Note: the PDK is modified. The flow below ran on IHP SG13G2 with a modified .lib file, in which the cells' delays, pin capacitances and power were randomly rescaled. The results are therefore not those of the original IHP SG13G2. The other PDK files (.lef, .gds, wire RC) are unchanged.

[src/rtl/mips_debug_pkg.sv]
`default_nettype none
// ============================================================================
// Module      : mips_debug_pkg
// Description : Shared constants and state encodings for the MIPS host debug
//               unit: command bytes, halt instruction, report length, and
//               the state types of the control FSM and the TX serializer.
// Revision    : 1.0 - initial release
// ============================================================================
package mips_debug_pkg;

  // Host command bytes (ASCII 'L', 'C', 'S')
  localparam logic [7:0] CMD_LOAD = 8'h4C;
  localparam logic [7:0] CMD_CONT = 8'h43;
  localparam logic [7:0] CMD_STEP = 8'h53;

  // Instruction that terminates both program loading and execution
  localparam logic [31:0] HALT_WORD = 32'hFFFF_FFFF;

  // Report = 4 bytes of PC followed by 4 bytes of cycle count
  localparam int REPORT_BYTES = 8;

  typedef enum logic [2:0] {
    IDLE      = 3'd0,
    LOAD      = 3'd1,
    RUN       = 3'd2,
    STEP      = 3'd3,
    SEND      = 3'd4,
    SEND_WAIT = 3'd5
  } dbg_state_t;

  typedef enum logic [1:0] {
    SER_IDLE  = 2'd0,
    SER_DRAIN = 2'd1,
    SER_ISSUE = 2'd2,
    SER_GAP   = 2'd3
  } ser_state_t;

endpackage
`default_nettype wire

[src/rtl/debug_tx_serializer.sv]
`default_nettype none
// ============================================================================
// Module      : debug_tx_serializer
// Description : Sends a 64-bit report MSB byte first through a UART
//               transmitter handshake. Each byte: wait for tx_busy low,
//               strobe tx_start for one cycle, spend one mandatory gap cycle,
//               then wait for tx_busy low again. done pulses once the last
//               byte has been accepted by the transmitter.
// Ports       : clk, reset (async, active-low)
//               start  - one-cycle request, latches report
//               report - 64-bit payload, transmitted MSB byte first
//               tx_busy- transmitter busy
//               tx_data/tx_start - byte and launch strobe to transmitter
//               done   - one-cycle completion pulse
// Revision    : 1.0 - initial release
// ============================================================================
module debug_tx_serializer (
  input  logic        clk,
  input  logic        reset,
  input  logic        start,
  input  logic [63:0] report,
  input  logic        tx_busy,
  output logic [7:0]  tx_data,
  output logic        tx_start,
  output logic        done
);
  import mips_debug_pkg::*;

  ser_state_t  state, state_nxt;
  logic [63:0] shreg;
  logic [3:0]  sent;

  always_ff @(posedge clk or negedge reset) begin
    if (!reset) state <= SER_IDLE;
    else        state <= state_nxt;
  end

  always_ff @(posedge clk or negedge reset) begin
    if (!reset) begin
      shreg <= '0;
      sent  <= '0;
    end else begin
      if (state == SER_IDLE && start) begin
        shreg <= report;
        sent  <= '0;
      end else if (state == SER_ISSUE) begin
        shreg <= {shreg[55:0], 8'h00};
        sent  <= sent + 4'd1;
      end
    end
  end

  // SER_DRAIN doubles as the pre-byte wait and the post-byte wait, so the
  // byte count decides whether another byte goes out or the report is done.
  always_comb begin
    state_nxt = state;
    tx_start  = 1'b0;
    tx_data   = 8'h00;
    done      = 1'b0;
    case (state)
      SER_IDLE: begin
        if (start) state_nxt = SER_DRAIN;
      end
      SER_DRAIN: begin
        if (!tx_busy) begin
          if (sent == 4'(REPORT_BYTES)) begin
            done      = 1'b1;
            state_nxt = SER_IDLE;
          end else begin
            state_nxt = SER_ISSUE;
          end
        end
      end
      SER_ISSUE: begin
        tx_start  = 1'b1;
        tx_data   = shreg[63:56];
        state_nxt = SER_GAP;
      end
      SER_GAP: begin
        state_nxt = SER_DRAIN;
      end
      default: state_nxt = SER_IDLE;
    endcase
  end

endmodule
`default_nettype wire

[src/rtl/debug_unit.sv]
`default_nettype none
// ============================================================================
// Module      : debug_unit
// Description : Host-side control stage in front of the five-stage MIPS
//               pipeline. Loads program words received over UART into
//               instruction memory, runs the pipeline continuously or one
//               step at a time, and reports PC and cycle count back.
// Ports       : clk, reset (async, active-low)
//               rx_data/rx_valid        - received UART byte and strobe
//               tx_busy, tx_data/tx_start - UART transmitter handshake
//               imem_wr_en/addr/wr_data - instruction memory write port
//               pipe_enable, pipe_clear - pipeline advance and clear
//               halt_in, pc_in          - pipeline halt flag and fetch PC
// Revision    : 1.0 - initial release
// ============================================================================
module debug_unit #(
  parameter int              LEN       = 32,
  parameter int              ADDR_W    = 10,
  parameter logic [LEN-1:0]  HALT_WORD = mips_debug_pkg::HALT_WORD
) (
  input  logic              clk,
  input  logic              reset,
  input  logic [7:0]        rx_data,
  input  logic              rx_valid,
  input  logic              tx_busy,
  output logic [7:0]        tx_data,
  output logic              tx_start,
  output logic              imem_wr_en,
  output logic [ADDR_W-1:0] imem_addr,
  output logic [LEN-1:0]    imem_wr_data,
  output logic              pipe_enable,
  output logic              pipe_clear,
  input  logic              halt_in,
  input  logic [LEN-1:0]    pc_in
);
  import mips_debug_pkg::*;

  dbg_state_t        state, state_nxt;
  logic [1:0]        byte_cnt;
  logic [LEN-9:0]    shreg;      // first three bytes of the word in flight
  logic [ADDR_W-1:0] addr_cnt;
  logic [LEN-1:0]    cyc_cnt;
  logic [LEN-1:0]    pc_latch;
  logic              ser_start;
  logic              ser_done;
  logic              load_cmd;
  logic              write_last;
  logic              enter_send;

  assign load_cmd   = (state == IDLE) && rx_valid && (rx_data == CMD_LOAD);
  // Evaluated during the write cycle: HALT ends the program, and the top
  // address ends it too because the counter must not wrap onto word 0.
  assign write_last = imem_wr_en &&
                      ((imem_wr_data == HALT_WORD) || (addr_cnt == {ADDR_W{1'b1}}));
  assign enter_send = ((state == RUN) && halt_in) || (state == STEP);
  assign imem_addr  = addr_cnt;

  always_ff @(posedge clk or negedge reset) begin
    if (!reset) state <= IDLE;
    else        state <= state_nxt;
  end

  always_comb begin
    state_nxt   = state;
    pipe_enable = 1'b0;
    ser_start   = 1'b0;
    case (state)
      IDLE: begin
        if (rx_valid) begin
          if (rx_data == CMD_LOAD)      state_nxt = LOAD;
          else if (rx_data == CMD_CONT) state_nxt = RUN;
          else if (rx_data == CMD_STEP) state_nxt = STEP;
        end
      end
      LOAD: begin
        if (write_last) state_nxt = IDLE;
      end
      RUN: begin
        if (halt_in) state_nxt = SEND;
        else         pipe_enable = 1'b1;
      end
      STEP: begin
        // A pipeline already halted gets no enable pulse.
        pipe_enable = !halt_in;
        state_nxt   = SEND;
      end
      SEND: begin
        ser_start = 1'b1;
        state_nxt = SEND_WAIT;
      end
      SEND_WAIT: begin
        if (ser_done) state_nxt = IDLE;
      end
      default: state_nxt = IDLE;
    endcase
  end

  always_ff @(posedge clk or negedge reset) begin
    if (!reset) begin
      pipe_clear   <= 1'b0;
      imem_wr_en   <= 1'b0;
      imem_wr_data <= '0;
      addr_cnt     <= '0;
      byte_cnt     <= '0;
      shreg        <= '0;
      cyc_cnt      <= '0;
      pc_latch     <= '0;
    end else begin
      pipe_clear <= load_cmd;
      imem_wr_en <= 1'b0;
      if (load_cmd) begin
        addr_cnt <= '0;
        cyc_cnt  <= '0;
        byte_cnt <= '0;
        shreg    <= '0;
      end else begin
        if (state == LOAD && rx_valid) begin
          shreg    <= {shreg[LEN-17:0], rx_data};
          byte_cnt <= byte_cnt + 2'd1;
          if (byte_cnt == 2'd3) begin
            imem_wr_en   <= 1'b1;
            imem_wr_data <= {shreg, rx_data};
          end
        end
        // Address advances after the write cycle has presented it.
        if (imem_wr_en)  addr_cnt <= addr_cnt + ADDR_W'(1);
        if (pipe_enable) cyc_cnt  <= cyc_cnt + LEN'(1);
      end
      if (enter_send) pc_latch <= pc_in;
    end
  end

  debug_tx_serializer u_ser (
    .clk      (clk),
    .reset    (reset),
    .start    (ser_start),
    .report   ({pc_latch, cyc_cnt}),
    .tx_busy  (tx_busy),
    .tx_data  (tx_data),
    .tx_start (tx_start),
    .done     (ser_done)
  );

endmodule
`default_nettype wire

[config.mk]
export PLATFORM = ihp-sg13g2
export DESIGN_NAME = debug_unit
export DESIGN_NICKNAME = d
export VERILOG_FILES = /design/src/rtl/mips_debug_pkg.sv /design/src/rtl/debug_tx_serializer.sv /design/src/rtl/debug_unit.sv
export SDC_FILE = /design/constraint.sdc
export NUM_CORES = 1
export LEC_CHECK = 0
export BUFFER_PORTS_ARGS = -buffer_cell sg13g2_buf_2
export CAP_MARGIN = 20
export CORE_UTILIZATION = 58
export DETAILED_ROUTE_END_ITERATION = 7
export GPL_TIMING_DRIVEN = 0
export HOLD_SLACK_MARGIN = 0.08
export LIB_FILES = /design/modified/sg13g2_stdcell_typ_1p20V_25C.lib
export PLACE_DENSITY = 0.92
export SLEW_MARGIN = 20
export SYNTH_ARGS = -nofsm -noshare
export SYNTH_HDL_FRONTEND = slang
export SYNTH_HIERARCHICAL = 1
export SYNTH_SLANG_ARGS = --single-unit
[constraint.sdc]
create_clock -name clk -period 1.8 [get_ports clk]
set_clock_uncertainty 0.2 [all_clocks]
set_input_delay 0.18 -clock clk [delete_from_list [all_inputs] [get_ports clk]]
set_output_delay 0.18 -clock clk [all_outputs]
set_load 0.01 [all_outputs]
[ihp-sg13g2_excerpts/config.mk]
# Some lines of ihp-sg13g2/config.mk
# The design's config.mk overrides what is set with ?=.
export DONT_USE_CELLS += \
sg13g2_lgcp_1 \
sg13g2_sighold \
sg13g2_slgcp_1 \
sg13g2_dfrbp_2
export IO_PLACER_V ?= Metal2
export IO_PLACER_H ?= Metal3
export CORE_MARGIN ?= 17.5
export PLACE_DENSITY ?= 0.65
export MIN_ROUTING_LAYER    ?= Metal2
export MAX_ROUTING_LAYER    ?= Metal5
[ihp-sg13g2_excerpts/tech.lef]
# Some lines of ihp-sg13g2/lef/sg13g2_tech.lef
LAYER Metal1
  TYPE ROUTING ;
  DIRECTION HORIZONTAL ;
  PITCH 0.42 ;
  WIDTH 0.16 ;
END Metal1
LAYER Metal2
  TYPE ROUTING ;
  DIRECTION VERTICAL ;
  PITCH 0.48 ;
  WIDTH 0.20 ;
END Metal2
LAYER Metal3
  TYPE ROUTING ;
  DIRECTION HORIZONTAL ;
  PITCH 0.42 ;
  WIDTH 0.20 ;
END Metal3
LAYER Metal4
  TYPE ROUTING ;
  DIRECTION VERTICAL ;
  PITCH 0.48 ;
  WIDTH 0.20 ;
END Metal4
LAYER Metal5
  TYPE ROUTING ;
  DIRECTION HORIZONTAL ;
  PITCH 0.42 ;
  WIDTH 0.20 ;
END Metal5
# Some lines of ihp-sg13g2/lef/sg13g2_stdcell.lef
SITE CoreSite
  CLASS CORE ;
  SIZE 0.48 BY 3.78 ;
END CoreSite
[ihp-sg13g2_excerpts/setRC.tcl]
# Some lines of ihp-sg13g2/setRC.tcl
# Resistance in kohm and capacitance in pF, per um of wire. Final timing uses extracted values instead.
set_layer_rc -layer Metal2 -resistance 2.53519E-03 -capacitance 1.69121E-04
set_layer_rc -layer Metal3 -resistance 1.54329E-03 -capacitance 1.82832E-04
set_layer_rc -layer Metal4 -resistance 6.31424E-04 -capacitance 1.66454E-04
set_layer_rc -layer Metal5 -resistance 6.84051E-04 -capacitance 8.57431E-05
set_wire_rc -signal -resistance 2.07259E-03 -capacitance 1.73072E-04
set_wire_rc -clock -resistance 2.48603E-03 -capacitance 1.44812E-04
[ihp-sg13g2_excerpts/modified/cells.lib]
/* Modified .lib (not the original IHP SG13G2 values) */
/* An excerpt, not the whole library; the values are the modified ones that the flow read. Cells:
   for some kinds of gate, the type with the most total area after synthesis (run 1). It also covers
   part of the worst setup path after layout (run 1). Some of that path's arcs have their delay
   table, with only the index points near the path's slews and loads. Where several tables fit an
   arc's edges, the slowest sets its delay; tables that set no delay on this path are left out. The
   other tables are samples, cut to their first index points. Everything else is left out. */
/* /design/modified/sg13g2_stdcell_typ_1p20V_25C.lib (modified) */
library (sg13g2_stdcell_typ_1p20V_25C) {
  delay_model : table_lookup;
  capacitive_load_unit (1,pf);
  leakage_power_unit : "1pW";
  time_unit : "1ns";
  voltage_unit : "1V";
  nom_voltage : 1.2;
  power_lut_template (POWER_7x7ds1) {
    variable_1 : input_transition_time;
    variable_2 : total_output_net_capacitance;
  }
  lu_table_template (TIMING_DELAY_7x7ds1) {
    variable_1 : input_net_transition;
    variable_2 : total_output_net_capacitance;
  }
  power_lut_template (passive_POWER_7x1ds1) {
    variable_1 : input_transition_time;
  }
  cell (sg13g2_a22oi_1) {
    area : 10.8486;
    cell_leakage_power : 156.917;
    pin (Y) {
      direction : "output";
      function : "!((A1*A2)+(B1*B2))";
      timing () {
        related_pin : "A1";
        timing_sense : negative_unate;
        timing_type : combinational;
        cell_rise (TIMING_DELAY_7x7ds1) {
          index_1 ("0.0186, 0.0966, 0.174");
          index_2 ("0.001, 0.0234");
          values ( \
            "0.0519123, 0.178128", \
            "0.0787469, 0.210102", \
            "0.0947045, 0.236716" \
          );
        }
      }
    }
    pin (A1) {
      direction : "input";
      capacitance : 0.00338293;
    }
    pin (A2) {
      direction : "input";
      capacitance : 0.0033743;
    }
    pin (B1) {
      direction : "input";
      capacitance : 0.00331128;
    }
    pin (B2) {
      direction : "input";
      capacitance : 0.00328678;
    }
  }
  cell (sg13g2_and4_1) {
    area : 14.5152;
    cell_leakage_power : 145.833;
    pin (X) {
      direction : "output";
      function : "(A*B*C*D)";
      timing () {
        related_pin : "A";
        timing_sense : positive_unate;
        timing_type : combinational;
        cell_rise (TIMING_DELAY_7x7ds1) {
          index_1 ("0.0186, 0.0966, 0.174");
          index_2 ("0.001, 0.0234");
          values ( \
            "0.0887507, 0.153387", \
            "0.112211, 0.177382", \
            "0.131372, 0.197258" \
          );
        }
      }
    }
    pin (A) {
      direction : "input";
      capacitance : 0.00260675;
    }
    pin (B) {
      direction : "input";
      capacitance : 0.00274537;
    }
    pin (C) {
      direction : "input";
      capacitance : 0.00274031;
    }
    pin (D) {
      direction : "input";
      capacitance : 0.00274907;
    }
  }
  cell (sg13g2_buf_4) {
    area : 14.5152;
    pin (X) {
      direction : "output";
      function : "A";
      timing () {
        related_pin : "A";
        timing_sense : positive_unate;
        timing_type : combinational;
        cell_fall (TIMING_DELAY_7x7ds1) {
          index_1 ("0.0186, 0.0966");
          index_2 ("0.001, 0.0936, 0.156");
          values ( \
            "0.0593224, 0.120314, 0.153956", \
            "0.0948528, 0.156802, 0.190594" \
          );
        }
      }
    }
    pin (A) {
      direction : "input";
      capacitance : 0.00299874;
    }
  }
  cell (sg13g2_buf_8) {
    area : 23.5872;
    cell_leakage_power : 616.494;
    pin (X) {
      direction : "output";
      function : "A";
    }
    pin (A) {
      direction : "input";
      capacitance : 0.00693828;
    }
  }
  cell (sg13g2_dfrbpq_1) {
    area : 48.9888;
    cell_leakage_power : 541.147;
    pin (Q) {
      direction : "output";
      function : "IQ";
      timing () {
        related_pin : "CLK";
        timing_sense : non_unate;
        timing_type : rising_edge;
        cell_fall (TIMING_DELAY_7x7ds1) {
          index_1 ("0.0186, 0.0966, 0.174");
          index_2 ("0.001, 0.0234");
          values ( \
            "0.121885, 0.165203", \
            "0.151596, 0.195014", \
            "0.17157, 0.214965" \
          );
        }
      }
    }
    pin (CLK) {
      direction : "input";
      capacitance : 0.00268659;
      internal_power () {
        rise_power (passive_POWER_7x1ds1) {
          index_1 ("0.0186, 0.0966, 0.174");
          values ( \
            "0.00961072, 0.00927463, 0.0092976" \
          );
        }
      }
    }
    pin (D) {
      direction : "input";
      capacitance : 0.00137703;
    }
    pin (RESET_B) {
      direction : "input";
      capacitance : 0.00493406;
    }
    ff (IQ,IQN) {
      clear : "RESET_B'";
      clocked_on : "CLK";
      next_state : "D";
    }
  }
  cell (sg13g2_dlygate4sd3_1) {
    area : 16.3296;
    pin (X) {
      direction : "output";
      function : "A";
      timing () {
        related_pin : "A";
        timing_sense : positive_unate;
        timing_type : combinational;
        cell_fall (TIMING_DELAY_7x7ds1) {
          index_1 ("0.0186, 0.0966");
          index_2 ("0.001, 0.0234");
          values ( \
            "0.340983, 0.415199", \
            "0.381971, 0.456164" \
          );
        }
      }
    }
    pin (A) {
      direction : "input";
      capacitance : 0.00121642;
    }
  }
  cell (sg13g2_inv_1) {
    area : 5.4432;
    cell_leakage_power : 73.0837;
    pin (Y) {
      direction : "output";
      function : "!(A)";
      timing () {
        related_pin : "A";
        timing_sense : negative_unate;
        timing_type : combinational;
        cell_rise (TIMING_DELAY_7x7ds1) {
          index_1 ("0.0186, 0.0966, 0.174");
          index_2 ("0.001, 0.0234, 0.039");
          values ( \
            "0.0187139, 0.0772562, 0.116605", \
            "0.0362484, 0.115915, 0.156831", \
            "0.045008, 0.146537, 0.192226" \
          );
        }
      }
    }
    pin (A) {
      direction : "input";
      capacitance : 0.00295347;
    }
  }
  cell (sg13g2_mux2_1) {
    area : 18.144;
    cell_leakage_power : 295.607;
    pin (X) {
      direction : "output";
      function : "(!S*A0)+(S*A1)";
      timing () {
        related_pin : "S";
        timing_sense : positive_unate;
        timing_type : combinational;
        when : "(!A0 * A1)";
        cell_fall (TIMING_DELAY_7x7ds1) {
          index_1 ("0.174, 0.3294");
          index_2 ("0.001, 0.0234, 0.039");
          values ( \
            "0.12373, 0.175662, 0.203891", \
            "0.149704, 0.20424, 0.232632" \
          );
        }
      }
      internal_power () {
        related_pin : "S";
        rise_power (POWER_7x7ds1) {
          index_1 ("0.0186, 0.0966, 0.174");
          index_2 ("0.001, 0.0234, 0.039");
          values ( \
            "0.00989368, 0.0103085, 0.0103385", \
            "0.00979412, 0.0101879, 0.0102516", \
            "0.00976011, 0.0100768, 0.0101439" \
          );
        }
      }
    }
    pin (A0) {
      direction : "input";
      capacitance : 0.00280836;
    }
    pin (A1) {
      direction : "input";
      capacitance : 0.00291346;
    }
    pin (S) {
      direction : "input";
      capacitance : 0.00510081;
    }
  }
  cell (sg13g2_nand2_1) {
    area : 7.2576;
    cell_leakage_power : 60.1217;
    pin (Y) {
      direction : "output";
      function : "!(A*B)";
      internal_power () {
        related_pin : "B";
        rise_power (POWER_7x7ds1) {
          index_1 ("0.0186, 0.0966, 0.174");
          index_2 ("0.001, 0.0234, 0.039");
          values ( \
            "0.00212915, 0.00229019, 0.00226325", \
            "0.00196264, 0.0021416, 0.00214727", \
            "0.00208962, 0.00207429, 0.00211479" \
          );
        }
      }
    }
    pin (A) {
      direction : "input";
      capacitance : 0.0024819;
    }
    pin (B) {
      direction : "input";
      capacitance : 0.00256118;
    }
  }
  cell (sg13g2_nand2b_2) {
    area : 14.5152;
    pin (Y) {
      direction : "output";
      function : "!(!A_N*B)";
      timing () {
        related_pin : "A_N";
        timing_sense : positive_unate;
        timing_type : combinational;
        cell_fall (TIMING_DELAY_7x7ds1) {
          index_1 ("0.0186, 0.0966");
          index_2 ("0.001, 0.0468");
          values ( \
            "0.074108, 0.165645", \
            "0.107701, 0.199435" \
          );
        }
      }
    }
    pin (A_N) {
      direction : "input";
      capacitance : 0.00189172;
    }
    pin (B) {
      direction : "input";
      capacitance : 0.00482947;
    }
  }
  cell (sg13g2_nor2_1) {
    area : 7.2576;
    cell_leakage_power : 101.996;
    pin (Y) {
      direction : "output";
      function : "!(A+B)";
    }
    pin (A) {
      direction : "input";
      capacitance : 0.0031319;
    }
    pin (B) {
      direction : "input";
      capacitance : 0.00300663;
    }
  }
  cell (sg13g2_nor3_2) {
    area : 16.3296;
    pin (Y) {
      direction : "output";
      function : "!(A+B+C)";
      timing () {
        related_pin : "A";
        timing_sense : negative_unate;
        timing_type : combinational;
        cell_rise (TIMING_DELAY_7x7ds1) {
          index_1 ("0.0186, 0.0966");
          index_2 ("0.001, 0.0468");
          values ( \
            "0.068424, 0.269023", \
            "0.0929926, 0.295834" \
          );
        }
      }
    }
    pin (A) {
      direction : "input";
      capacitance : 0.00593248;
    }
    pin (B) {
      direction : "input";
      capacitance : 0.00592435;
    }
    pin (C) {
      direction : "input";
      capacitance : 0.00573901;
    }
  }
  cell (sg13g2_o21ai_1) {
    area : 9.072;
    cell_leakage_power : 146.902;
    pin (Y) {
      direction : "output";
      function : "!((A1+A2)*B1)";
      timing () {
        related_pin : "A1";
        timing_sense : negative_unate;
        timing_type : combinational;
        cell_rise (TIMING_DELAY_7x7ds1) {
          index_1 ("0.0186, 0.0966");
          index_2 ("0.001, 0.0234");
          values ( \
            "0.0568153, 0.190083", \
            "0.0810461, 0.217627" \
          );
        }
      }
    }
    pin (A1) {
      direction : "input";
      capacitance : 0.0032704;
    }
    pin (A2) {
      direction : "input";
      capacitance : 0.00324038;
    }
    pin (B1) {
      direction : "input";
      capacitance : 0.00311334;
    }
  }
  cell (sg13g2_or3_1) {
    area : 12.7008;
    cell_leakage_power : 120.704;
    pin (X) {
      direction : "output";
      function : "(A+B+C)";
      timing () {
        related_pin : "A";
        timing_sense : positive_unate;
        timing_type : combinational;
        cell_rise (TIMING_DELAY_7x7ds1) {
          index_1 ("0.0186, 0.0966, 0.174");
          index_2 ("0.001, 0.0234");
          values ( \
            "0.0348605, 0.0713864", \
            "0.0569387, 0.0936776", \
            "0.0719491, 0.109278" \
          );
        }
      }
    }
    pin (A) {
      direction : "input";
      capacitance : 0.00191973;
    }
    pin (B) {
      direction : "input";
      capacitance : 0.00187045;
    }
    pin (C) {
      direction : "input";
      capacitance : 0.00177828;
    }
  }
  cell (sg13g2_xnor2_1) {
    area : 14.5152;
    cell_leakage_power : 276.569;
    pin (Y) {
      direction : "output";
      function : "!(A^B)";
      timing () {
        related_pin : "A";
        timing_sense : non_unate;
        timing_type : combinational;
        cell_rise (TIMING_DELAY_7x7ds1) {
          index_1 ("0.0186, 0.0966, 0.174");
          index_2 ("0.001, 0.0234, 0.039");
          values ( \
            "0.0331816, 0.113713, 0.168572", \
            "0.0499821, 0.133336, 0.188416", \
            "0.0604188, 0.150284, 0.20584" \
          );
        }
      }
    }
    pin (A) {
      direction : "input";
      capacitance : 0.00517205;
    }
    pin (B) {
      direction : "input";
      capacitance : 0.00468125;
    }
  }
}
(results with the modified .lib)
Use of the excerpt's cells after synthesis (run 1).
Cells by type: dfrbpq_1 (count 207, area of all instances 10140.7 um^2); nand2_1 (count 190, area of all instances 1378.9 um^2); mux2_1 (count 70, area of all instances 1270.1 um^2); a22oi_1 (count 58, area of all instances 629.2 um^2); xnor2_1 (count 30, area of all instances 435.5 um^2); nor2_1 (count 52, area of all instances 377.4 um^2); buf_8 (count 10, area of all instances 235.9 um^2); buf_4 (count 14, area of all instances 203.2 um^2); o21ai_1 (count 13, area of all instances 117.9 um^2); and4_1 (count 6, area of all instances 87.1 um^2); inv_1 (count 16, area of all instances 87.1 um^2); nor3_2 (count 2, area of all instances 32.7 um^2); or3_1 (count 2, area of all instances 25.4 um^2); nand2b_2 (count 1, area of all instances 14.5 um^2); other types (18) (count 158, area of all instances 1607.6 um^2); all cells (count 829, area of all instances 16643.1 um^2).

Worst setup path after layout (run 1), arc by arc. With extracted wires. A load is pins plus wire; the timer also models wire resistance, so a delay can differ from the table's value at that load.

Kind: register to register. Launch clock arrival: 0.2566 ns.

Arc by arc: dfrbpq_1 (pins CLK->Q, edge in and out rise->fall, input wire delay 0.0000 ns, input transition 0.0254 ns, output load 0.0120 pF, arc delay 0.1455 ns, output arrival 0.4021 ns); buf_4 (pins A->X, edge in and out fall->fall, input wire delay 0.0003 ns, input transition 0.0356 ns, output load 0.0355 pF, arc delay 0.0896 ns, output arrival 0.4920 ns); nand2b_2 (pins A_N->Y, edge in and out fall->fall, input wire delay 0.0005 ns, input transition 0.0388 ns, output load 0.0226 pF, arc delay 0.1257 ns, output arrival 0.6182 ns); nor3_2 (pins A->Y, edge in and out fall->rise, input wire delay 0.0002 ns, input transition 0.0737 ns, output load 0.0104 pF, arc delay 0.1274 ns, output arrival 0.7458 ns); nand3_1 (pins C->Y, edge in and out rise->fall, input wire delay 0.0000 ns, input transition 0.0986 ns, output load 0.0040 pF, arc delay 0.0897 ns, output arrival 0.8356 ns); buf_4 (pins A->X, edge in and out fall->fall, input wire delay 0.0000 ns, input transition 0.0534 ns, output load 0.0393 pF, arc delay 0.1002 ns, output arrival 0.9358 ns); buf_4 (pins A->X, edge in and out fall->fall, input wire delay 0.0002 ns, input transition 0.0420 ns, output load 0.0335 pF, arc delay 0.0910 ns, output arrival 1.0270 ns); buf_1 (pins A->X, edge in and out fall->fall, input wire delay 0.0004 ns, input transition 0.0375 ns, output load 0.0685 pF, arc delay 0.2045 ns, output arrival 1.2319 ns); mux2_1 (pins S->X, edge in and out fall->fall, input wire delay 0.0017 ns, input transition 0.2048 ns, output load 0.0053 pF, arc delay 0.1389 ns, output arrival 1.3725 ns); dlygate4sd3_1 (pins A->X, edge in and out fall->fall, input wire delay 0.0001 ns, input transition 0.0317 ns, output load 0.0065 pF, arc delay 0.3661 ns, output arrival 1.7387 ns).

Arrival: 1.7388 ns. Data required time: 1.7631 ns. Slack: 0.0244 ns.

(results with the modified .lib)
==> impl_metrics.json, run 1 <==
{
  "worst_setup_path_start_kind": "flop",
  "mappedNetlistArea_um2": 16600,
  "tritoncts": "built",
  "cts-buffers-inserted": 31,
  "detailedPlace.worstSlack_ns": -0.0279,
  "period_share_pct": 98.6,
  "vdd_drop_max_v": 0.00757,
  "diodes": 0,
  "static-leakage-power_nw": 590,
  "numClockSinks": 207,
  "fmax_mhz": 563,
  "worst_path_max_delay_cell": "sg13g2_dlygate4sd3_1",
  "critPathMaxStageDelay_ns": 0.37,
  "yosysWarningCount": 4,
  "synthesis.area_per_instance_um2": 20.1,
  "ws_path_type": "reg2reg",
  "layout_setup_ws_ns": 0.0244,
  "run_status": "finished, final reports clean",
  "final_nets": 1312,
  "routed_length_on_metal2_mm": 25.6,
  "drv_cap": 0,
  "post_synth_num_cell_types": 32,
  "required_ns": 1.76,
  "synthesis.instances": 829,
  "mostFrequentLayoutCells": "sg13g2_dlygate4sd3_1, sg13g2_dfrbpq_1, sg13g2_nand2_1",
  "final-instance-count-excl-fill": 1268,
  "layout_commonest_cell": "sg13g2_dlygate4sd3_1",
  "antenna_violations_before_repair": 0,
  "cts_buffer_depth": 3,
  "layout_min_cycle_time_ns": 1.78,
  "num_io_pins": 99,
  "max_slew.worst_pin.slew_ns": 0.337,
  "setup_viol_count_final": 0,
  "area_delta_synth_final_pct": 40.0,
  "tap-cell-count": 0,
  "track_usage_pct": 15.4,
  "insertion_delay_ns": 0.27,
  "totalPowerFinal_mw": 14.0,
  "cts.reportedPaths.clkPinSlew_ns": 0.03,
  "deepest_level_of_the_cts_h_tree": 2,
  "cts-root-buf": "sg13g2_buf_8",
  "post_drt_wl_per_cell_um": 41.1,
  "grt_pass1_wl_mm": 72.3,
  "metal4_layer_wire_length_in_the_routed_design_mm": 7.77,
  "post-route-drc-count": 0,
  "drt_first_pass_iters": 8,
  "yosys_register_bits": 207,
  "routed_wl_mm": 52.1,
  "timing.max_slew.rel_slack_pct": 86.6,
  "grt_start_max_net_pins": 9,
  "worstPathMaxFanout": 8,
  "place_hpwl_mm": 24.8,
  "place_area_um2": 18100,
  "num-fill-cells": 744,
  "crit_chain": "buf_4 -> nand2b_2 -> nor3_2 -> nand3_1 -> buf_4 -> buf_4 -> buf_1 -> mux2_1 -> dlygate4sd3_1",
  "core_region_um2": 28100,
  "port_buffers": 98,
  "syn_nets": 874,
  "stdcell_area_um2": 23300,
  "metal3RoutedLength_mm": 18.6,
  "drtAntennaViolNets": 0,
  "cellPowerDensity_nw_per_um2": 600,
  "first_iter_violations": 1048,
  "number_of_hold_violations_in_the_final_report": 0,
  "via_per_inst": 7.45,
  "timing.critical_path.to_type": "flop",
  "crit_top_cell": "sg13g2_buf_4",
  "gp_congestion": 0.531,
  "drv_fanout": 0,
  "via_count": 9449,
  "placement_rows": 44,
  "die-width_um": 204,
  "path_delay_family": "buffers and inverters",
  "chipHeight_um": 204,
  "ys_seq_area_share_pct": 60.9,
  "place_inst": 1005,
  "die_footprint_um2": 41800,
  "globalRoute.totalOverflow": 0,
  "grt_pass1_vias": 8670,
  "cp_num_buf_inv": 5,
  "floorplan.initialDensity_pct": 59.2,
  "final_max_slew_viol_count": 0,
  "cp_data_arrival_time_ns": 1.74,
  "drive_above_1_share_pct": 15.9,
  "hp-class": "reg2reg"
}
## synth_stat cells
cell type | number | area [um^2]
sg13g2_buf_2 | 18 | 163
sg13g2_a21o_1 | 2 | 25.4
sg13g2_and4_1 | 6 | 87.1
sg13g2_mux2_1 | 70 | 1270
sg13g2_nor2_2 | 2 | 21.8
sg13g2_nor2_1 | 52 | 377
sg13g2_a22oi_1 | 58 | 629
sg13g2_a21oi_1 | 21 | 191
sg13g2_o21ai_1 | 13 | 118
sg13g2_nand2_1 | 190 | 1380
sg13g2_buf_8 | 10 | 236
sg13g2_nor3_2 | 2 | 32.7
sg13g2_dfrbpq_1 | 207 | 10100
sg13g2_buf_4 | 14 | 203
sg13g2_nand2b_1 | 5 | 45.4
sg13g2_nand3b_1 | 2 | 25.4
sg13g2_nor4_1 | 23 | 250
sg13g2_and2_1 | 9 | 81.6
sg13g2_buf_1 | 16 | 116
sg13g2_a221oi_1 | 2 | 29.0
sg13g2_nand4_1 | 15 | 163
sg13g2_inv_1 | 16 | 87.1
sg13g2_and3_1 | 2 | 25.4
sg13g2_xnor2_1 | 30 | 435
sg13g2_or2_1 | 2 | 18.1
sg13g2_xor2_1 | 14 | 203
sg13g2_nor3_1 | 7 | 63.5
sg13g2_nor4_2 | 1 | 21.8
sg13g2_nand2b_2 | 1 | 14.5
sg13g2_nand3_1 | 16 | 145
sg13g2_or3_1 | 2 | 25.4
sg13g2_inv_8 | 1 | 18.1
## registers in the layout (all words and copies together), names as in the netlist
| signal | flops |
|---|---|
| pipe_clear | 1 |
| shreg | 24 |
| u_ser/state | 2 |
| pc_latch | 32 |
| state | 3 |
| imem_addr | 10 |
| imem_wr_data | 32 |
| imem_wr_en | 1 |
| cyc_cnt | 32 |
| u_ser/sent | 4 |
| byte_cnt | 2 |
| u_ser/shreg | 64 |
## final cells by class
class	count	area (um^2)	area share, %
clock buffers	33	1390	5.96
multi-input cells	547	5720	24.6
flip-flops and latches	207	10100	43.5
clock inverters	1	5.44	0.0234
inverters	17	105	0.452
plain buffers	58	719	3.08
repair buffers	405	5220	22.4
## layer usage
metal	vias to the layer above	global-route usage (%)	part of all wire, %
Metal1	3896	-	-
Metal4	22	2.64	15
Metal5	-	0	0.26
Metal3	896	19.1	36
Metal2	4635	43.0	49
## path summary, 6_finish.rpt
| path | slack (ns) | to | cells past startpoint | from |
|---|---|---|---|---|
| worst max-delay path | 0.02 | imem_wr_data[26] | 9 | state[1] |
| worst min-delay path | 0.07 | pc_latch[0] | 1 | pc_latch[0] |
| worst max register to register | 0.02 | imem_wr_data[26] | 9 | state[1] |
| min in group asynchronous | 0.39 | u_ser/shreg[3] | 3 | reset |
| worst min register to register | 0.07 | pc_latch[0] | 1 | pc_latch[0] |
| max in group asynchronous | 0.16 | u_ser/shreg[7] | 7 | reset |
## power by group
part	internal, mW	switching (mW)	total (mW)
registers	6.34	0.453	6.79
logic	1.93	1.39	3.32
clock network	2.53	1.33	3.86
## cells by family (layout without fill, tap and decap cells)
group,Yosys count,in the layout,synth area share (%)
buf+inv,75,514,4.95
xor+xnor,44,44,3.84
mux,70,70,7.63
simple gates,337,337,16.7
flops,207,207,60.9
compound gates,96,96,5.96
## stage by stage
step | setup TNS [ns] | hold slack (ns) | utilization [%]
CTS | 0 | 0.0465 | 81.6
finish | 0 | 0.0677 | 82.9
detailed placement | -0.352 | 0.0213 | 64.4
global route | -0.0389 | 0.0810 | 82.9
global placement | -185.28 | 0.0189 | 62.4
floorplan | 0 | 0.0101 | -
## what timing repair did
action / CTS / global route
setup endpoints to repair: 8 / 92
hold buffers: 209 / 19
cloned: 0 / 0
pin swaps: 0 / 1
resized for setup: 4 / 20
hold endpoints to repair: 182 / 19
setup buffers: 0 / 1
Note: power is estimated with default switching activity, not from simulation.
==> inputs of run 2 (changes only) <==
--- a/config.mk
+++ b/config.mk
@@ -7,6 +7,7 @@
 export LEC_CHECK = 0
 export BUFFER_PORTS_ARGS = -buffer_cell sg13g2_buf_2
 export CAP_MARGIN = 20
+export CORE_ASPECT_RATIO = 0.5
 export CORE_UTILIZATION = 58
 export DETAILED_ROUTE_END_ITERATION = 7
 export GPL_TIMING_DRIVEN = 0
(results with the modified .lib)
==> impl_metrics.json, run 2 (same netlist as run 1, synthesis figures left out) <==
{
  "run_status": "finished, final reports clean",
  "cts.reportedPaths.clkPinSlew_ns": 0.03,
  "num-fill-cells": 801,
  "globalRoute.totalOverflow": 0,
  "numClockSinks": 207,
  "max_slew.worst_pin.slew_ns": 0.340,
  "timing.max_slew.rel_slack_pct": 86.4,
  "place_hpwl_mm": 24.8,
  "drv_cap": 0,
  "timing.critical_path.to_type": "flop",
  "final-instance-count-excl-fill": 1267,
  "totalPowerFinal_mw": 13.7,
  "grt_start_max_net_pins": 9,
  "worstPathMaxFanout": 8,
  "static-leakage-power_nw": 573,
  "via_count": 9005,
  "deepest_level_of_the_cts_h_tree": 2,
  "worst_path_max_delay_cell": "sg13g2_dlygate4sd3_1",
  "crit_chain": "buf_4 -> nand2b_2 -> nor3_2 -> nand3_1 -> buf_4 -> buf_4 -> buf_2 -> mux2_1 -> dlygate4sd3_1",
  "cts_buffer_depth": 3,
  "setup_viol_count_final": 0,
  "first_iter_violations": 1003,
  "grt_pass1_wl_mm": 68.4,
  "final_max_slew_viol_count": 0,
  "postcts_setup_bufs": 0,
  "layout_commonest_cell": "sg13g2_dlygate4sd3_1",
  "tritoncts": "built",
  "gp_congestion": 0.496,
  "cp_data_arrival_time_ns": 1.71,
  "drv_fanout": 0,
  "die-width_um": 275,
  "routed_wl_mm": 47.7,
  "required_ns": 1.76,
  "placement_rows": 31,
  "critPathMaxStageDelay_ns": 0.38,
  "floorplan.initialDensity_pct": 59.4,
  "final.setup.tns_ns": 0,
  "area_delta_synth_final_pct": 39.7,
  "largest_register_ff_count": 64,
  "antenna_violations_before_repair": 0,
  "drt_first_pass_iters": 5,
  "grt_pass1_vias": 8607,
  "tap-cell-count": 0,
  "fmax_mhz": 572,
  "chipHeight_um": 155,
  "cellPowerDensity_nw_per_um2": 591,
  "diodes": 0,
  "largest-register": "u_ser/shreg",
  "die_footprint_um2": 42500,
  "cts-root-buf": "sg13g2_buf_8",
  "hp-class": "reg2reg",
  "drtAntennaViolNets": 0,
  "final_nets": 1311,
  "period_share_pct": 97.2,
  "port_buffers": 98,
  "core_region_um2": 28000,
  "num_io_pins": 99,
  "mostFrequentLayoutCells": "sg13g2_dlygate4sd3_1, sg13g2_dfrbpq_1, sg13g2_nand2_1",
  "ws_path_type": "reg2reg",
  "path_delay_family": "buffers and inverters",
  "post-route-drc-count": 0,
  "cp_num_buf_inv": 5,
  "layout_min_cycle_time_ns": 1.75,
  "insertion_delay_ns": 0.26,
  "via_per_inst": 7.11,
  "cts-buffers-inserted": 31,
  "vdd_drop_max_v": 0.00815,
  "place_inst": 1007,
  "post_drt_wl_per_cell_um": 37.7,
  "worst_setup_path_start_kind": "flop",
  "crit_top_cell": "sg13g2_buf_4",
  "drive_above_1_share_pct": 15.5,
  "track_usage_pct": 13.9,
  "number_of_hold_violations_in_the_final_report": 0
}
## run 2: metrics by stage
step	hold slack (ns)	cell area (um^2)	utilization, %	setup slack [ns]
global route	0.0804	23200	83.0	-0.00837
CTS	0.0478	22900	81.9	0.00627
global placement	0.0190	17500	62.6	-0.982
detailed placement	0.0235	18100	64.7	-0.0236
finish	0.0695	23200	83.0	0.0508
floorplan	0.0101	16600	-	0.523
## run 2: repair_timing
action / 4_1_cts / 5_1_grt
hold buffers: 210 / 16
endpoints found under the setup margin: 0 / 105
gates resized for setup: 0 / 17
endpoints found under the hold margin: 191 / 14
## run 2: path summary, 6_finish.rpt
kind	start	end	slack, ns	cells after the start
max	state[1]	imem_wr_data[18]	0.05	9
min	pc_latch[4]	pc_latch[4]	0.07	1
max reg2reg	state[1]	imem_wr_data[18]	0.05	9
min reg2reg	pc_latch[4]	pc_latch[4]	0.07	1
max in group asynchronous	reset	cyc_cnt[24]	0.19	7
min in group asynchronous	reset	cyc_cnt[19]	0.40	3
## run 2: area by class of cell
class | instances | area (um^2) | share of cell area, %
Sequential cell | 207 | 10100 | 43.6
Multi-Input combinational cell | 547 | 5700 | 24.5
Timing Repair Buffer | 404 | 5190 | 22.3
Clock buffer | 33 | 1390 | 5.97
Buffer | 58 | 720 | 3.10
Inverter | 17 | 105 | 0.453
Clock inverter | 1 | 5.44 | 0.0234
## run 2: per-layer routing
layer	share of wire (%)	wire length, um	vias to the layer above	track usage (%)
Metal4	13	6270	18	1.74
Metal2	51	24400	4353	39.5
Metal5	0.094	45	-	0
Metal1	-	-	3898	-
Metal3	36	17000	736	17.4
## run 2: report_power, final
group	switching (mW)	internal, mW
Combinational	1.29	1.82
Clock	1.33	2.53
Sequential	0.423	6.34
Total	3.04	10.7
==> inputs of run 3 (changes only) <==
--- a/config.mk
+++ b/config.mk
@@ -8,12 +8,13 @@
 export BUFFER_PORTS_ARGS = -buffer_cell sg13g2_buf_2
 export CAP_MARGIN = 20
 export CORE_ASPECT_RATIO = 0.5
-export CORE_UTILIZATION = 58
+export CORE_UTILIZATION = 59
+export CTS_BUF_LIST = sg13g2_buf_4 sg13g2_buf_8
 export DETAILED_ROUTE_END_ITERATION = 7
 export GPL_TIMING_DRIVEN = 0
 export HOLD_SLACK_MARGIN = 0.08
 export LIB_FILES = /design/modified/sg13g2_stdcell_typ_1p20V_25C.lib
-export PLACE_DENSITY = 0.92
+export PLACE_DENSITY = 0.91
 export SLEW_MARGIN = 20
 export SYNTH_ARGS = -nofsm -noshare
 export SYNTH_HDL_FRONTEND = slang
(results with the modified .lib)
==> impl_metrics.json, run 3 (same netlist as run 1, synthesis figures left out) <==
{
  "core_region_um2": 27800,
  "cts-buffers-inserted": 31,
  "largest_register_ff_count": 64,
  "fin_worst_hold_slack_ns": 0.0587,
  "vdd_drop_max_v": 0.0116,
  "number_of_hold_violations_in_the_final_report": 0,
  "tritoncts": "built",
  "chipHeight_um": 154,
  "drtAntennaViolNets": 0,
  "area_delta_synth_final_pct": 35.5,
  "mostFrequentLayoutCells": "sg13g2_dlygate4sd3_1, sg13g2_dfrbpq_1, sg13g2_nand2_1",
  "routed_wl_mm": 45.4,
  "drt_first_pass_iters": 4,
  "final_max_slew_viol_count": 0,
  "place_hpwl_mm": 24.7,
  "die_footprint_um2": 41900,
  "first_iter_violations": 987,
  "largest-register": "u_ser/shreg",
  "worstPathMaxFanout": 8,
  "grt_pass1_vias": 8544,
  "placement_rows": 31,
  "setup_viol_count_final": 0,
  "timing.max_slew.rel_slack_pct": 87.6,
  "share_seq_of_total_power_pct": 54.7,
  "static-leakage-power_nw": 585,
  "port_buffers": 98,
  "max_slew.worst_pin.slew_ns": 0.311,
  "hp-class": "reg2reg",
  "via_count": 8928,
  "num_io_pins": 99,
  "cp_data_arrival_time_ns": 1.70,
  "diodes": 0,
  "clock_power_share_pct": 20.8,
  "ws_path_type": "reg2reg",
  "switch_pwr_mw": 2.82,
  "post_drt_wl_per_cell_um": 36.0,
  "insertion_delay_ns": 0.24,
  "cts-root-buf": "sg13g2_buf_8",
  "tap-cell-count": 0,
  "place_area_um2": 18100,
  "period_share_pct": 97.8,
  "part_of_the_power_in_combinational_logic_pct": 24.5,
  "cts.reportedPaths.clkPinSlew_ns": 0.03,
  "timing.critical_path.to_type": "flop",
  "drv_cap": 0,
  "gp_congestion": 0.497,
  "required_ns": 1.74,
  "layout_commonest_cell": "sg13g2_dlygate4sd3_1",
  "track_usage_pct": 13.7,
  "drive_above_1_share_pct": 15.6,
  "internal_power_mw": 9.47,
  "layout_min_cycle_time_ns": 1.76,
  "post-route-drc-count": 0,
  "worst_setup_path_start_kind": "flop",
  "grt_start_max_net_pins": 9,
  "power_switching_share_pct": 23.0,
  "final_nets": 1307,
  "globalRoute.totalOverflow": 0,
  "antenna_violations_before_repair": 0,
  "run_status": "finished, final reports clean",
  "cts_buffer_depth": 3,
  "deepest_level_of_the_cts_h_tree": 2,
  "drv_fanout": 0,
  "die-width_um": 273,
  "stdcell_area_um2": 22500,
  "numClockSinks": 207,
  "grt_pass1_wl_mm": 66.8,
  "fmax_mhz": 568,
  "floorplan.initialDensity_pct": 59.9,
  "totalPowerFinal_mw": 12.3,
  "via_per_inst": 7.07,
  "final.setup.tns_ns": 0,
  "num-fill-cells": 845,
  "cellPowerDensity_nw_per_um2": 545
}
run 3: final cells by class:
cell class | count | area (um^2) | share of cell area (%)
clock buffer | 33 | 778 | 3.45
sequential | 207 | 10100 | 45.0
clock inverter | 1 | 5.44 | 0.0241
multi-input combinational | 547 | 5700 | 25.3
inverter | 17 | 105 | 0.467
timing repair buffer | 400 | 5100 | 22.6
buffer | 58 | 720 | 3.19
run 3: path summary, 6_finish.rpt:
path	startpoint	endpoint	slack, ns	depth (start not counted)
worst max register to register	state[1]	u_ser/shreg[50]	0.04	11
max in group asynchronous	reset	u_ser/shreg[20]	0.49	6
worst max-delay path	state[1]	u_ser/shreg[50]	0.04	11
worst min register to register	cyc_cnt[14]	u_ser/shreg[14]	0.06	2
min in group asynchronous	reset	shreg[8]	0.24	3
worst min-delay path	cyc_cnt[14]	u_ser/shreg[14]	0.06	2
run 3: power groups by stage:
stage | Clock [mW] | Sequential [mW] | Combinational, mW
detailed placement | 0 | 6.79 | 1.85
CTS | 2.45 | 6.67 | 2.80
global placement | 0 | 6.78 | 1.68
global route | 2.70 | 6.78 | 3.18
finish | 2.55 | 6.73 | 3.02
floorplan | 0 | 6.75 | 0.971
run 3: what timing repair did:
item | 4_1_cts | 5_1_grt
gates resized for setup | 0 | 19
hold buffers | 209 | 10
hold endpoints to repair | 189 | 9
endpoints found under the setup margin | 0 | 91
setup buffers | 0 | 3
run 3: critical path: stages, from the launching register on:
cell and delay [ns]:
sg13g2_dfrbpq_1 0.13, sg13g2_buf_4 0.08, sg13g2_inv_1 0.05, sg13g2_nand2_1 0.08
sg13g2_nor2_2 0.11, sg13g2_nand2b_1 0.10, sg13g2_nor2_2 0.11, sg13g2_buf_2 0.13
sg13g2_buf_2 0.14, sg13g2_a22oi_1 0.10, sg13g2_nand2_1 0.04, sg13g2_dlygate4sd3_1 0.37
run 3: per-layer routing:
layer	global-route usage (%)	routed length, um	vias up
Metal1	-	-	3875
Metal5	0	79	-
Metal3	17.7	16400	742
Metal4	1.81	5610	14
Metal2	37.4	23300	4297
run 3: through the flow:
stage	worst slack [ns]	cells	utilization, %
floorplan	0.523	829	-
CTS	0.00496	1250	80.3
detailed placement	0.0108	1007	65.2
global route	-0.0113	1263	81.2
finish	0.0394	1263	81.2
global placement	-0.991	927	63.1
